$ cat config.mk
export PLATFORM = ihp-sg13g2
export DESIGN_NAME = card_cycle_ctrl
export DESIGN_NICKNAME = d
export VERILOG_FILES = /design/src/rtl/card_cycle_pkg.sv /design/src/rtl/card_cycle_ctrl_sccb_edge_det.sv /design/src/rtl/card_cycle_ctrl.sv
export SDC_FILE = /design/constraint.sdc
export NUM_CORES = 1
export LEC_CHECK = 0
export BUFFER_PORTS_ARGS = -buffer_cell sg13g2_buf_1
export CAP_MARGIN = 10
export CORE_UTILIZATION = 50
export DETAILED_ROUTE_END_ITERATION = 8
export PLACE_DENSITY_LB_ADDON = 0.2
export RECOVER_POWER = 50
export SLEW_MARGIN = 20
export SYNTH_ARGS = -nofsm -noshare
export SYNTH_HDL_FRONTEND = slang
export SYNTH_HIERARCHICAL = 1
export SYNTH_SLANG_ARGS = --single-unit
$ cat constraint.sdc
create_clock -name clk -period 1.87 [get_ports clk]
set_input_delay 0 -clock clk [delete_from_list [all_inputs] [get_ports clk]]
set_output_delay 0 -clock clk [all_outputs]
set_load 0.05 [all_outputs]
$ cat src/rtl/card_cycle_pkg.sv
// card_cycle_pkg: shared states, row codes and angle constants for the card cycle controller
package card_cycle_pkg;
  typedef enum logic [1:0] {IDLE, ENGAGE, READ, FINISH} state_t;
  localparam int ROW_COUNT = 12;
  localparam int DEFAULT_LATCH_ANGLE = 315;
  localparam int ANGLE_W = 9;
  localparam logic [3:0] ROW_9 = 4'd0;
  localparam logic [3:0] ROW_8 = 4'd1;
  localparam logic [3:0] ROW_7 = 4'd2;
  localparam logic [3:0] ROW_6 = 4'd3;
  localparam logic [3:0] ROW_5 = 4'd4;
  localparam logic [3:0] ROW_4 = 4'd5;
  localparam logic [3:0] ROW_3 = 4'd6;
  localparam logic [3:0] ROW_2 = 4'd7;
  localparam logic [3:0] ROW_1 = 4'd8;
  localparam logic [3:0] ROW_0 = 4'd9;
  localparam logic [3:0] ROW_11 = 4'd10;
  localparam logic [3:0] ROW_12 = 4'd11;
endpackage

$ cat src/rtl/card_cycle_ctrl_sccb_edge_det.sv
// sccb_edge_det: registered rising-edge detector for the brush strobe
module sccb_edge_det (
  input  logic clk,
  input  logic reset,
  input  logic sccb,
  output logic rise
);
  logic prev;
  // previous strobe level, tracked regardless of power
  always_ff @(posedge clk) prev <= reset ? 1'b0 : sccb;
  assign rise = sccb & ~prev;
endmodule

$ cat src/rtl/card_cycle_ctrl.sv
// card_cycle_ctrl: clutch latch, engagement timeout and row sampling per card; CARD_CYCLE_ROW_PARITY_EN adds row_par/blank_card
module card_cycle_ctrl
  import card_cycle_pkg::*;
#(
  parameter int COLS = 80,
  parameter int ENGAGE_TIMEOUT = 400,
  parameter int LATCH_ANGLE = DEFAULT_LATCH_ANGLE
) (
  input  logic               clk,
  input  logic               reset,
  input  logic               power,
  input  logic               feed_req,
  input  logic [ANGLE_W-1:0] clch_angle,
  input  logic               sccb,
  input  logic [COLS-1:0]    brush,
  output logic               clch_latch,
  output logic               busy,
  output logic               row_valid,
  output logic [3:0]         row_num,
  output logic [COLS-1:0]    row_data,
  output logic               cycle_done,
  output logic               eng_err
`ifdef CARD_CYCLE_ROW_PARITY_EN
  ,
  output logic               row_par,
  output logic               blank_card
`endif
);
  localparam int TW = $clog2(ENGAGE_TIMEOUT + 1);
  state_t state, state_n;
  logic [TW-1:0] tmo, tmo_n;
  logic [3:0] cnt, cnt_n;
  logic latch_n, err_n, rise, engaged, at_rest, take;
  sccb_edge_det u_edge (.clk(clk), .reset(reset), .sccb(sccb), .rise(rise));
  assign engaged = power && clch_angle == ANGLE_W'(LATCH_ANGLE + 1);
  assign at_rest = power && clch_angle == ANGLE_W'(LATCH_ANGLE);
  assign take = power && state == READ && rise;
  assign busy = state != IDLE;
  assign cycle_done = state == FINISH && at_rest;
  // next state, timeout, row counter, latch and error flag
  always_comb begin
    state_n = state;
    tmo_n = tmo;
    cnt_n = cnt;
    latch_n = clch_latch;
    err_n = eng_err;
    if (state == IDLE) begin
      if (feed_req) begin
        state_n = ENGAGE;
        latch_n = 1'b1;
        tmo_n = TW'(ENGAGE_TIMEOUT);
        err_n = 1'b0;
      end
    end else if (state == ENGAGE && power) begin
      if (engaged) begin
        state_n = READ;
        cnt_n = 4'd0;
      end else if (tmo <= TW'(1)) begin
        state_n = IDLE;
        latch_n = 1'b0;
        err_n = 1'b1;
      end else
        tmo_n = tmo - 1'b1;
    end else if (state == READ && take) begin
      if (cnt == ROW_12) begin
        state_n = FINISH;
        latch_n = feed_req;
      end else
        cnt_n = cnt + 4'd1;
    end else if (state == FINISH && at_rest) begin
      cnt_n = 4'd0;
      state_n = clch_latch ? READ : IDLE;
    end
  end
  // control state register
  always_ff @(posedge clk) begin
    if (reset) begin
      state <= IDLE;
      tmo <= '0;
      cnt <= 4'd0;
      clch_latch <= 1'b0;
      eng_err <= 1'b0;
    end else begin
      state <= state_n;
      tmo <= tmo_n;
      cnt <= cnt_n;
      clch_latch <= latch_n;
      eng_err <= err_n;
    end
  end
  // row sample register, presented the clock after the strobe edge
  always_ff @(posedge clk) begin
    if (reset) begin
      row_valid <= 1'b0;
      row_num <= 4'd0;
      row_data <= '0;
    end else begin
      row_valid <= take;
      if (take) begin
        row_num <= cnt;
        row_data <= brush;
      end
    end
  end
`ifdef CARD_CYCLE_ROW_PARITY_EN
  logic any_hole;
  // row parity and blank-card detection over the 12 rows of a card
  always_ff @(posedge clk) begin
    if (reset) begin
      row_par <= 1'b0;
      any_hole <= 1'b0;
      blank_card <= 1'b0;
    end else begin
      if (take) row_par <= ^brush;
      if (state == IDLE && feed_req) begin
        any_hole <= 1'b0;
        blank_card <= 1'b0;
      end else if (take) begin
        any_hole <= (cnt == ROW_9 ? 1'b0 : any_hole) | (|brush);
        if (cnt == ROW_9) blank_card <= 1'b0;
      end
      if (cycle_done) blank_card <= ~any_hole;
    end
  end
`endif
endmodule

==> flow_metrics.py, run 1 <==
metrics = {
    "placement": {
        "dpl_cell_area_sq_um": 10590,
        "hpwl_mm": 15.06,
        "io_buffers": 182,
        "gp_congestion": 0.5544,
        "place_inst": 805,
    },
    "synthesis": {
        "mappedNetlistArea_sq_um": 8448,
        "yosysWarnings": 4,
        "synthCells": 509,
        "synth_seq_area_share": 0.5973,
        "synth.most_common_cell": "nand2_1",
        "synthTopCellsByCount": "176 x nand2_1, 103 x dfrbpq_1, 98 x a21oi_1",
        "yosys-top-cells-area": "dfrbpq_1 60%, nand2_1 15%, a21oi_1 11%",
        "yosysUniqueCellTypes": 31,
        "yosysTopAreaCell": "dfrbpq_1",
        "ys_ff_latch": 103,
        "synth_ff_type": "dfrbpq_1",
        "syn_avg_cell_area_sq_um": 16.60,
        "synth_top_area_frac": 0.5973,
    },
    "routing": {
        "drtPass1Iterations": 4,
        "routedWlPerCell_microns": 22.62,
        "ant_nets": 0,
        "metal4_length_microns": 532,
        "drt-vias-per-instance": 5.126,
        "wl_mm": 20.74,
        "vias": 4701,
        "wl_metal2_mm": 11.94,
        "wl_metal3_mm": 8.248,
        "drt_iter0_drc": 239,
        "top_layer": "Metal5",
        "drc": 0,
    },
    "power_and_ir_drop": {
        "power.total_mw": 4.613,
        "p_leak_nw": 342.2,
        "swShare": 0.1612,
        "p_int_mw": 3.869,
        "ir_drop_uv": 8024,
        "pwr-share-comb": 0.081,
        "switchingPower_mw": 0.7436,
        "power_density_nw_per_um2": 371.0,
        "power_frac_seq": 0.661,
        "clock_power_share": 0.258,
    },
    "cts": {
        "cts.sink_count": 103,
        "cts-buffers-inserted": 17,
        "cts_setup_buffers": 0,
        "clk_pin_slew_ns": 0.04,
        "cts_resized": 0,
        "clockRootBuffer": "buf_4",
        "insertion_delay_ns": 0.34,
        "cts_buffer_depth": 2,
        "cts_tree": "built",
        "htreeDepth": 4,
        "cts_hold_buf": 86,
    },
    "global_routing": {
        "globalRouteOverflowTotal": 0,
        "grt_pass1_wl_mm": 32.56,
        "antenna_found_initial": 0,
        "grt_use_total": 0.1056,
        "grt_pass1_vias": 4835,
        "grt_max_degree": 17,
    },
    "min_path": {
        "hold_depth": 3,
        "hold_path_end": "row_data[30]",
        "hp-start": "reset",
        "min_path_type": "primary input to register",
    },
    "setup_path": {
        "cp.arrival_ns": 1.76,
        "start_kind": "register",
        "r2r-start": "u_edge/prev",
        "cp_max_fo": 7,
        "cp-end-kind": "register",
        "r2r_slack_ns": 0.32,
        "r2r-end": "row_data[15]",
        "cp.required_ns": 2.09,
        "crit_type": "register to register",
        "r2r_cells": 8,
    },
    "timing": {
        "rsz0062_at_grt": "no",
        "finClkSkew_ns": 0.006790,
        "setup_violations": 0,
        "drv_fanout": 1,
        "max_freq_mhz": 647.0,
        "hold_viol": 0,
        "relSlewSlack": 0.8238,
        "finalSetupTns_ns": 0,
        "fin_crit_ns": 1.546,
        "finalCritPeriodShare": 0.8265,
        "worst_pin_slew_ns": 0.4418,
        "maxSlewViolCount": 0,
    },
    "job": {
        "max_cap_viol_count": 0,
    },
    "final_layout": {
        "n_fill_cell": 739,
        "antenna_cells": 0,
        "final_layout_size_suffix_gt1_frac": 0.02290,
        "final_area_sq_um": 12430,
        "syn_to_final_growth_pct": 47.17,
        "fin_cells": 917,
        "fin_nets": 1004,
    },
    "floorplanning": {
        "ios": 183,
        "core-area_sq_um": 16660,
        "nWellTaps": 0,
        "dieArea_sq_um": 27220,
        "die_w_microns": 165.0,
        "die_h_microns": 165.0,
        "start_util": 0.5072,
        "rows": 34,
    },
    "outcome": {
        "status": "finished, violations left",
        "violations": "max-fanout violations",
    },
}
## flip-flops by register name (all words and copies together), names as in the netlist
| name | flops |
|---|---|
| row_data | 80 |
| tmo | 9 |
| cnt | 4 |
| row_num | 4 |
| state | 2 |
| clch_latch | 1 |
| eng_err | 1 |
| row_valid | 1 |
| u_edge/prev | 1 |
## cell families (layout without fill, tap and decap cells)
kind of cell           after synthesis  after routing  share of synthesized area
AND/OR/NAND/NOR                    236            236                     0.2238
AO/OA/AOI/OAI                      120            120                     0.1344
flip-flops                         103            103                     0.5973
buffers and inverters               45            352                    0.03716
other                                2            103                   0.001718
XOR/XNOR                             2              2                   0.003436
multiplexers                         1              1                   0.002148
## power by group through the flow
stage / sequential (mW) / clock [mW] / combinational [mW]
CTS: 3.05 / 1.23 / 0.365
global placement: 3.08 / 0 / 0.254
detailed placement: 3.08 / 0 / 0.259
floorplan: 3.11 / 0 / 0.136
global route: 3.05 / 1.30 / 0.411
finish: 3.05 / 1.19 / 0.375
## layout by cell type, fill, tap and decap left out, types with 7 or more instances in the layout
master / n
inv_1: 21
o21ai_1: 11
tiehi: 103
buf_1: 228
nor2_1: 7
buf_8: 16
dfrbpq_1: 103
a21oi_1: 98
dlygate4sd3_1: 86
nand2_1: 176
## stage by stage
stage,utilization,worst slack [ns],hold WS (ns)
CTS,0.7464,0.3710,0.0004377
global route,0.7464,0.1987,0.02527
floorplan,-,0.7296,0.05040
finish,0.7464,0.3244,0.03910
detailed placement,0.6356,0.5405,0.1689
global placement,0.6356,0.5827,0.1654
## worst max-delay path, stage by stage, from the launching register on
cell           delay (ns)
dfrbpq_1             0.18
nor2b_2              0.04
nor2b_1              0.17
nand2_1              0.17
buf_1                0.18
buf_1                0.16
nand2_1              0.07
a21oi_1              0.08
dlygate4sd3_1        0.39
## worst max path at each step
stage / startpoint / endpoint / slack [ns] / depth (start not counted)
final: u_edge/prev / row_data[15] / 0.32 / 8
after detailed placement: state[1] / tmo[5] / 0.54 / 5
after CTS: u_edge/prev / row_data[15] / 0.37 / 8
after floorplan: state[0] / state[0] / 0.73 / 6
after global placement: u_edge/prev / row_data[20] / 0.58 / 8
after global routing: u_edge/prev / row_data[15] / 0.20 / 8
## cell type report
cell class	instances	area, sq um	share of cell area
sequential	103	5046	0.4059
timing repair buffer	314	3059	0.2461
clock buffer	17	391.9	0.03152
clock inverter	9	48.99	0.003940
multi-input combinational	359	3074	0.2472
tie	103	747.5	0.06013
inverter	12	65.32	0.005254
## per-layer routing
| layer | vias to the layer above | global-route usage |
|---|---|---|
| Metal1 | 2478 | - |
| Metal2 | 2110 | 0.2905 |
| Metal3 | 109 | 0.1473 |
| Metal4 | 4 | 0.0006767 |
| Metal5 | - | 0 |
Power figures use the tool's default switching activity.
==> inputs of run 2 (changes only) <==
Clock period 1.87 ns to 1.59 ns, I/O delays scaled along.
==> flow_metrics.py, run 2 (synthesis gave the netlist of run 1 again) <==
metrics = {
    "placement": {
        "place_inst": 809,
        "gp_congestion": 0.5532,
        "io_buffers": 182,
        "dpl_cell_area_sq_um": 10620,
        "hpwl_mm": 15.04,
    },
    "timing": {
        "rsz0062_at_grt": "no",
        "hold_viol": 0,
        "finalSetupTns_ns": 0,
        "max_freq_mhz": 760.2,
        "worst_pin_slew_ns": 0.4137,
        "relSlewSlack": 0.8350,
        "maxSlewViolCount": 0,
        "finalCritPeriodShare": 0.8273,
        "finClkSkew_ns": 0.002904,
        "drv_fanout": 1,
        "setup_violations": 0,
        "fin_crit_ns": 1.315,
    },
    "floorplanning": {
        "ios": 183,
        "start_util": 0.5072,
        "rows": 34,
        "core-area_sq_um": 16660,
        "die_h_microns": 165.0,
        "dieArea_sq_um": 27220,
        "die_w_microns": 165.0,
        "nWellTaps": 0,
    },
    "final_layout": {
        "regArea_sq_um": 5046,
        "reg.largest.list": "row_data (80), tmo (9)",
        "top_register": "row_data",
        "largest_reg_flops": 80,
        "final_area_sq_um": 12410,
        "antenna_cells": 0,
        "fin_cells": 918,
        "syn_to_final_growth_pct": 46.93,
        "final_common_cell": "buf_1",
        "final_layout_size_suffix_gt1_frac": 0.02288,
        "fin_nets": 1005,
        "n_fill_cell": 738,
        "final_cell_mix": "232 x buf_1, 176 x nand2_1, 103 x dfrbpq_1, 103 x tiehi, 98 x a21oi_1",
        "multi_input_area_sq_um": 3074,
    },
    "routing": {
        "ant_nets": 0,
        "drtPass1Iterations": 4,
        "wl_mm": 20.39,
        "drt-vias-per-instance": 5.135,
        "vias": 4714,
        "drc": 0,
        "drt_iter0_drc": 262,
        "routedWlPerCell_microns": 22.21,
    },
    "power_and_ir_drop": {
        "power_density_nw_per_um2": 437.1,
        "p_int_mw": 4.551,
        "clock_power_share": 0.258,
        "swShare": 0.1611,
        "pwr-share-comb": 0.082,
        "switchingPower_mw": 0.8742,
        "p_leak_nw": 342.2,
        "power_frac_seq": 0.661,
        "ir_drop_uv": 5584,
    },
    "min_path": {
        "hp-start": "clch_angle[0]",
        "hold_depth": 4,
        "min_path_type": "primary input to register",
        "hold_path_end": "tmo[5]",
    },
    "setup_path": {
        "r2r-end": "state[0]",
        "r2r_cells": 7,
        "cp_max_fo": 8,
        "critPathLaunch": "u_edge/prev",
        "cp.required_ns": 1.76,
        "r2r_slack_ns": 0.27,
        "worstPathCellList": "nor2b_2, nor2b_1, nand2_1, buf_1, o21ai_1, o21ai_1, a221oi_1",
        "cp.arrival_ns": 1.49,
        "slowest_delay_ns": 0.22,
        "start_kind": "register",
        "crit_top_cell": "o21ai_1",
        "critPathTopFamily": "simple AND/OR/NAND/NOR gates",
        "crit_type": "register to register",
        "critPathBufInv": 1,
        "cp.depth": 7,
        "r2r-start": "u_edge/prev",
        "critPathSlowestCell": "nand2_1",
        "cp-end-kind": "register",
    },
    "cts": {
        "clockRootBuffer": "buf_4",
        "cts.sink_count": 103,
        "cts_buffer_depth": 2,
        "cts_tree": "built",
        "htreeDepth": 4,
        "cts-buffers-inserted": 17,
        "insertion_delay_ns": 0.33,
        "clk_pin_slew_ns": 0.04,
    },
    "global_routing": {
        "grt_pass1_vias": 4819,
        "antenna_found_initial": 0,
        "grt_use_total": 0.1035,
        "grt_pass1_wl_mm": 31.99,
        "grt_max_degree": 17,
        "globalRouteOverflowTotal": 0,
    },
    "outcome": {
        "violations": "max-fanout violations",
        "status": "finished, violations left",
    },
    "job": {
        "max_cap_viol_count": 0,
    },
}
==> run 2: final cells by class <==
cell class,instances,area share
timing repair buffer,315,0.2448
inverter,12,0.005262
clock inverter,9,0.003947
multi-input combinational,359,0.2476
tie,103,0.06023
sequential,103,0.4065
clock buffer,17,0.03157
==> run 2: worst max path at each step <==
stage / endpoint / slack, ns
final: state[0] / 0.27
after global routing: cycle_done / 0.15
after CTS: state[0] / 0.27
after detailed placement: state[0] / 0.28
after global placement: state[0] / 0.34
after floorplan: state[0] / 0.45
==> run 2: layer usage <==
metal	part of all wire	wire length, microns	track usage
Metal2	0.57	11690	0.2888
Metal3	0.39	7993	0.1415
Metal4	0.035	708	0.0001692
Metal5	0	0	0
==> run 2: repair_timing <==
item	CTS	global route
hold buffers	83	0
setup buffers	0	0
endpoints found under the hold margin	84	0
gates resized for setup	0	0
==> run 2: worst min-delay path, cell delays in order <==
cell     delay, ns
buf_1         0.08
or3_1         0.12
o21ai_1       0.09
a21oi_1       0.07
==> run 2: stage by stage <==
| stage | utilization | power (mW) | worst slack, ns | hold WS [ns] |
|---|---|---|---|---|
| floorplan | - | 3.813 | 0.4496 | 0.05040 |
| global placement | 0.6374 | 3.923 | 0.3377 | 0.1644 |
| detailed placement | 0.6374 | 3.929 | 0.2790 | 0.1711 |
| CTS | 0.7452 | 5.458 | 0.2653 | 0.07156 |
| global route | 0.7452 | 5.601 | 0.1487 | 0.1124 |
| finish | 0.7452 | 5.425 | 0.2746 | 0.09476 |
==> run 2: power groups by stage <==
stage               registers [mW]  logic, mW  clock network, mW
finish                        3.58      0.442               1.40
global route                  3.58      0.484               1.53
CTS                           3.58      0.431               1.44
detailed placement            3.62      0.306                  0
global placement              3.62      0.301                  0
floorplan                     3.65      0.160                  0
==> inputs of run 3 (changes only) <==
Settings changed: CORE_UTILIZATION 50 to 46.
Clock period 1.59 ns to 1.1 ns, I/O delays scaled along.
==> flow_metrics.py, run 3 (synthesis gave the netlist of run 1 again) <==
metrics = {
    "outcome": {
        "status": "finished, violations left",
        "violations": "max-fanout violations, negative setup slack",
    },
    "setup_path": {
        "r2r-start": "state[1]",
        "start_kind": "register",
        "r2r-end": "tmo[4]",
        "cp_max_fo": 7,
        "r2r_slack_ns": -0.1,
        "critPathLaunch": "state[1]",
        "cp.arrival_ns": 1.40,
        "r2r_cells": 7,
        "cp-end-kind": "register",
        "critPathCapture": "tmo[4]",
        "cp.required_ns": 1.31,
        "crit_type": "register to register",
    },
    "floorplanning": {
        "dieArea_sq_um": 29080,
        "rows": 35,
        "die_w_microns": 170.5,
        "die_h_microns": 170.5,
        "start_util": 0.4734,
        "core-area_sq_um": 17840,
        "nWellTaps": 0,
        "ios": 183,
    },
    "placement": {
        "hpwl_mm": 15.61,
        "gp_congestion": 0.5838,
        "place_inst": 837,
        "io_buffers": 182,
    },
    "job": {
        "max_cap_viol_count": 0,
    },
    "routing": {
        "vias": 5108,
        "drt_iter0_drc": 274,
        "routedWlPerCell_microns": 23.93,
        "drtPass1Iterations": 5,
        "wl_mm": 23.12,
        "ant_nets": 0,
        "drc": 0,
        "drt-vias-per-instance": 5.288,
    },
    "power_and_ir_drop": {
        "power_density_nw_per_um2": 585.3,
        "p_leak_nw": 366.4,
        "ir_drop_uv": 18920,
    },
    "final_layout": {
        "top_register": "row_data",
        "fin_nets": 1053,
        "final_layout_size_suffix_gt1_frac": 0.1594,
        "antenna_cells": 0,
        "largest_reg_flops": 80,
        "final_common_cell": "buf_1",
        "n_fill_cell": 731,
        "multi_input_area_sq_um": 3442,
        "syn_to_final_growth_pct": 62.50,
        "reg.largest.list": "row_data (80), tmo (9)",
        "final_cell_mix": "230 x buf_1, 140 x nand2_1, 103 x tiehi",
        "regArea_sq_um": 5051,
        "fin_cells": 966,
    },
    "timing": {
        "finClkSkew_ns": 0.008612,
        "maxSlewViolCount": 0,
        "setup_violations": 39,
        "finalSetupTns_ns": -1.352,
        "fin_crit_ns": 1.196,
        "max_freq_mhz": 835.9,
        "setup_ws_ns": -0.09633,
        "worst_pin_slew_ns": 0.2475,
        "finalCritPeriodShare": 1.088,
        "relSlewSlack": 0.9013,
        "whs_ns": 0.1473,
        "drv_fanout": 1,
        "rsz0062_at_grt": "yes",
        "hold_viol": 0,
    },
    "cts": {
        "insertion_delay_ns": 0.34,
        "clk_pin_slew_ns": 0.04,
        "cts-buffers-inserted": 17,
        "cts_tree": "built",
        "cts.sink_count": 103,
        "cts_buffer_depth": 2,
        "clockRootBuffer": "buf_4",
        "htreeDepth": 4,
    },
    "global_routing": {
        "grt_pass1_wl_mm": 33.93,
        "globalRouteOverflowTotal": 0,
        "antenna_found_initial": 0,
        "grt_pass1_vias": 5048,
        "grt_max_degree": 17,
        "grt_use_total": 0.1023,
    },
    "min_path": {
        "min_path_type": "primary input to register",
        "hold_depth": 5,
    },
}
run 3: cell count changes in the layout (fill, tap and decap cells not counted), moves of 3 or more:
cell,previous run,this run
buf_2,0,19
buf_4,1,5
nand2_1,176,140
buf_8,16,39
dfrbpq_2,0,3
nor4_1,3,0
buf_16,0,4
a21oi_1,98,63
a21oi_2,0,35
nor4_2,1,4
dfrbpq_1,103,100
nand2_2,0,36
run 3: area by class of cell:
| cell class | count | area share |
|---|---|---|
| inverters | 12 | 0.004890 |
| clock inverters | 9 | 0.003569 |
| multi-input cells | 359 | 0.2507 |
| repair buffers | 363 | 0.2898 |
| flip-flops and latches | 103 | 0.3680 |
| tie cells | 103 | 0.05445 |
| clock buffers | 17 | 0.02855 |
run 3: repair_timing:
| item | in CTS | in global routing |
|---|---|---|
| gates resized for setup | 19 | 107 |
| hold endpoints to repair | 86 | 0 |
| setup endpoints to repair | 59 | 95 |
| pin swaps | 5 | 16 |
| setup buffers | 5 | 15 |
| hold buffers | 83 | 0 |
run 3: worst min path at each step:
| stage | start | end |
|---|---|---|
| after floorplan | reset | u_edge/prev |
| after global placement | brush[59] | row_data[59] |
| after detailed placement | brush[42] | row_data[42] |
| after CTS | power | state[0] |
| after global routing | clch_angle[0] | state[1] |
| final | clch_angle[0] | state[1] |
run 3: worst max-delay path, cell delays in order, from the launching register on:
cell and delay [ns]:
dfrbpq_2 0.18, nand3b_1 0.17, buf_2 0.16, or2_1 0.12
a221oi_1 0.11, buf_2 0.16, a221oi_1 0.08, nor3_1 0.09
run 3: report_power, final:
part	switching [mW]	internal, mW
Clock	0.932	1.12
Combinational	0.406	0.395
Sequential	0.0293	5.15
run 3: metrics by stage:
stage          setup slack [ns]    util  cell area [sq um]  total power, mW
5_1_grt                 -0.1637  0.7693              13730            8.283
2_1_floorplan           0.04260       -               9183            5.512
3_3_place_gp            0.01445  0.6192              11050            5.712
4_1_cts                -0.05316  0.7271              12970            7.975
6_report               -0.09633  0.7693              13730            8.034
3_5_place_dp           -0.07028  0.6192              11050            5.727
run 3: routing by layer:
metal	part of all wire	routed length, microns	track usage	up-vias
Metal5	0.00013	3	0	-
Metal4	0.041	949	0.0009401	2
Metal3	0.40	9206	0.1443	169
Metal2	0.56	12960	0.2791	2352
Metal1	-	-	-	2585
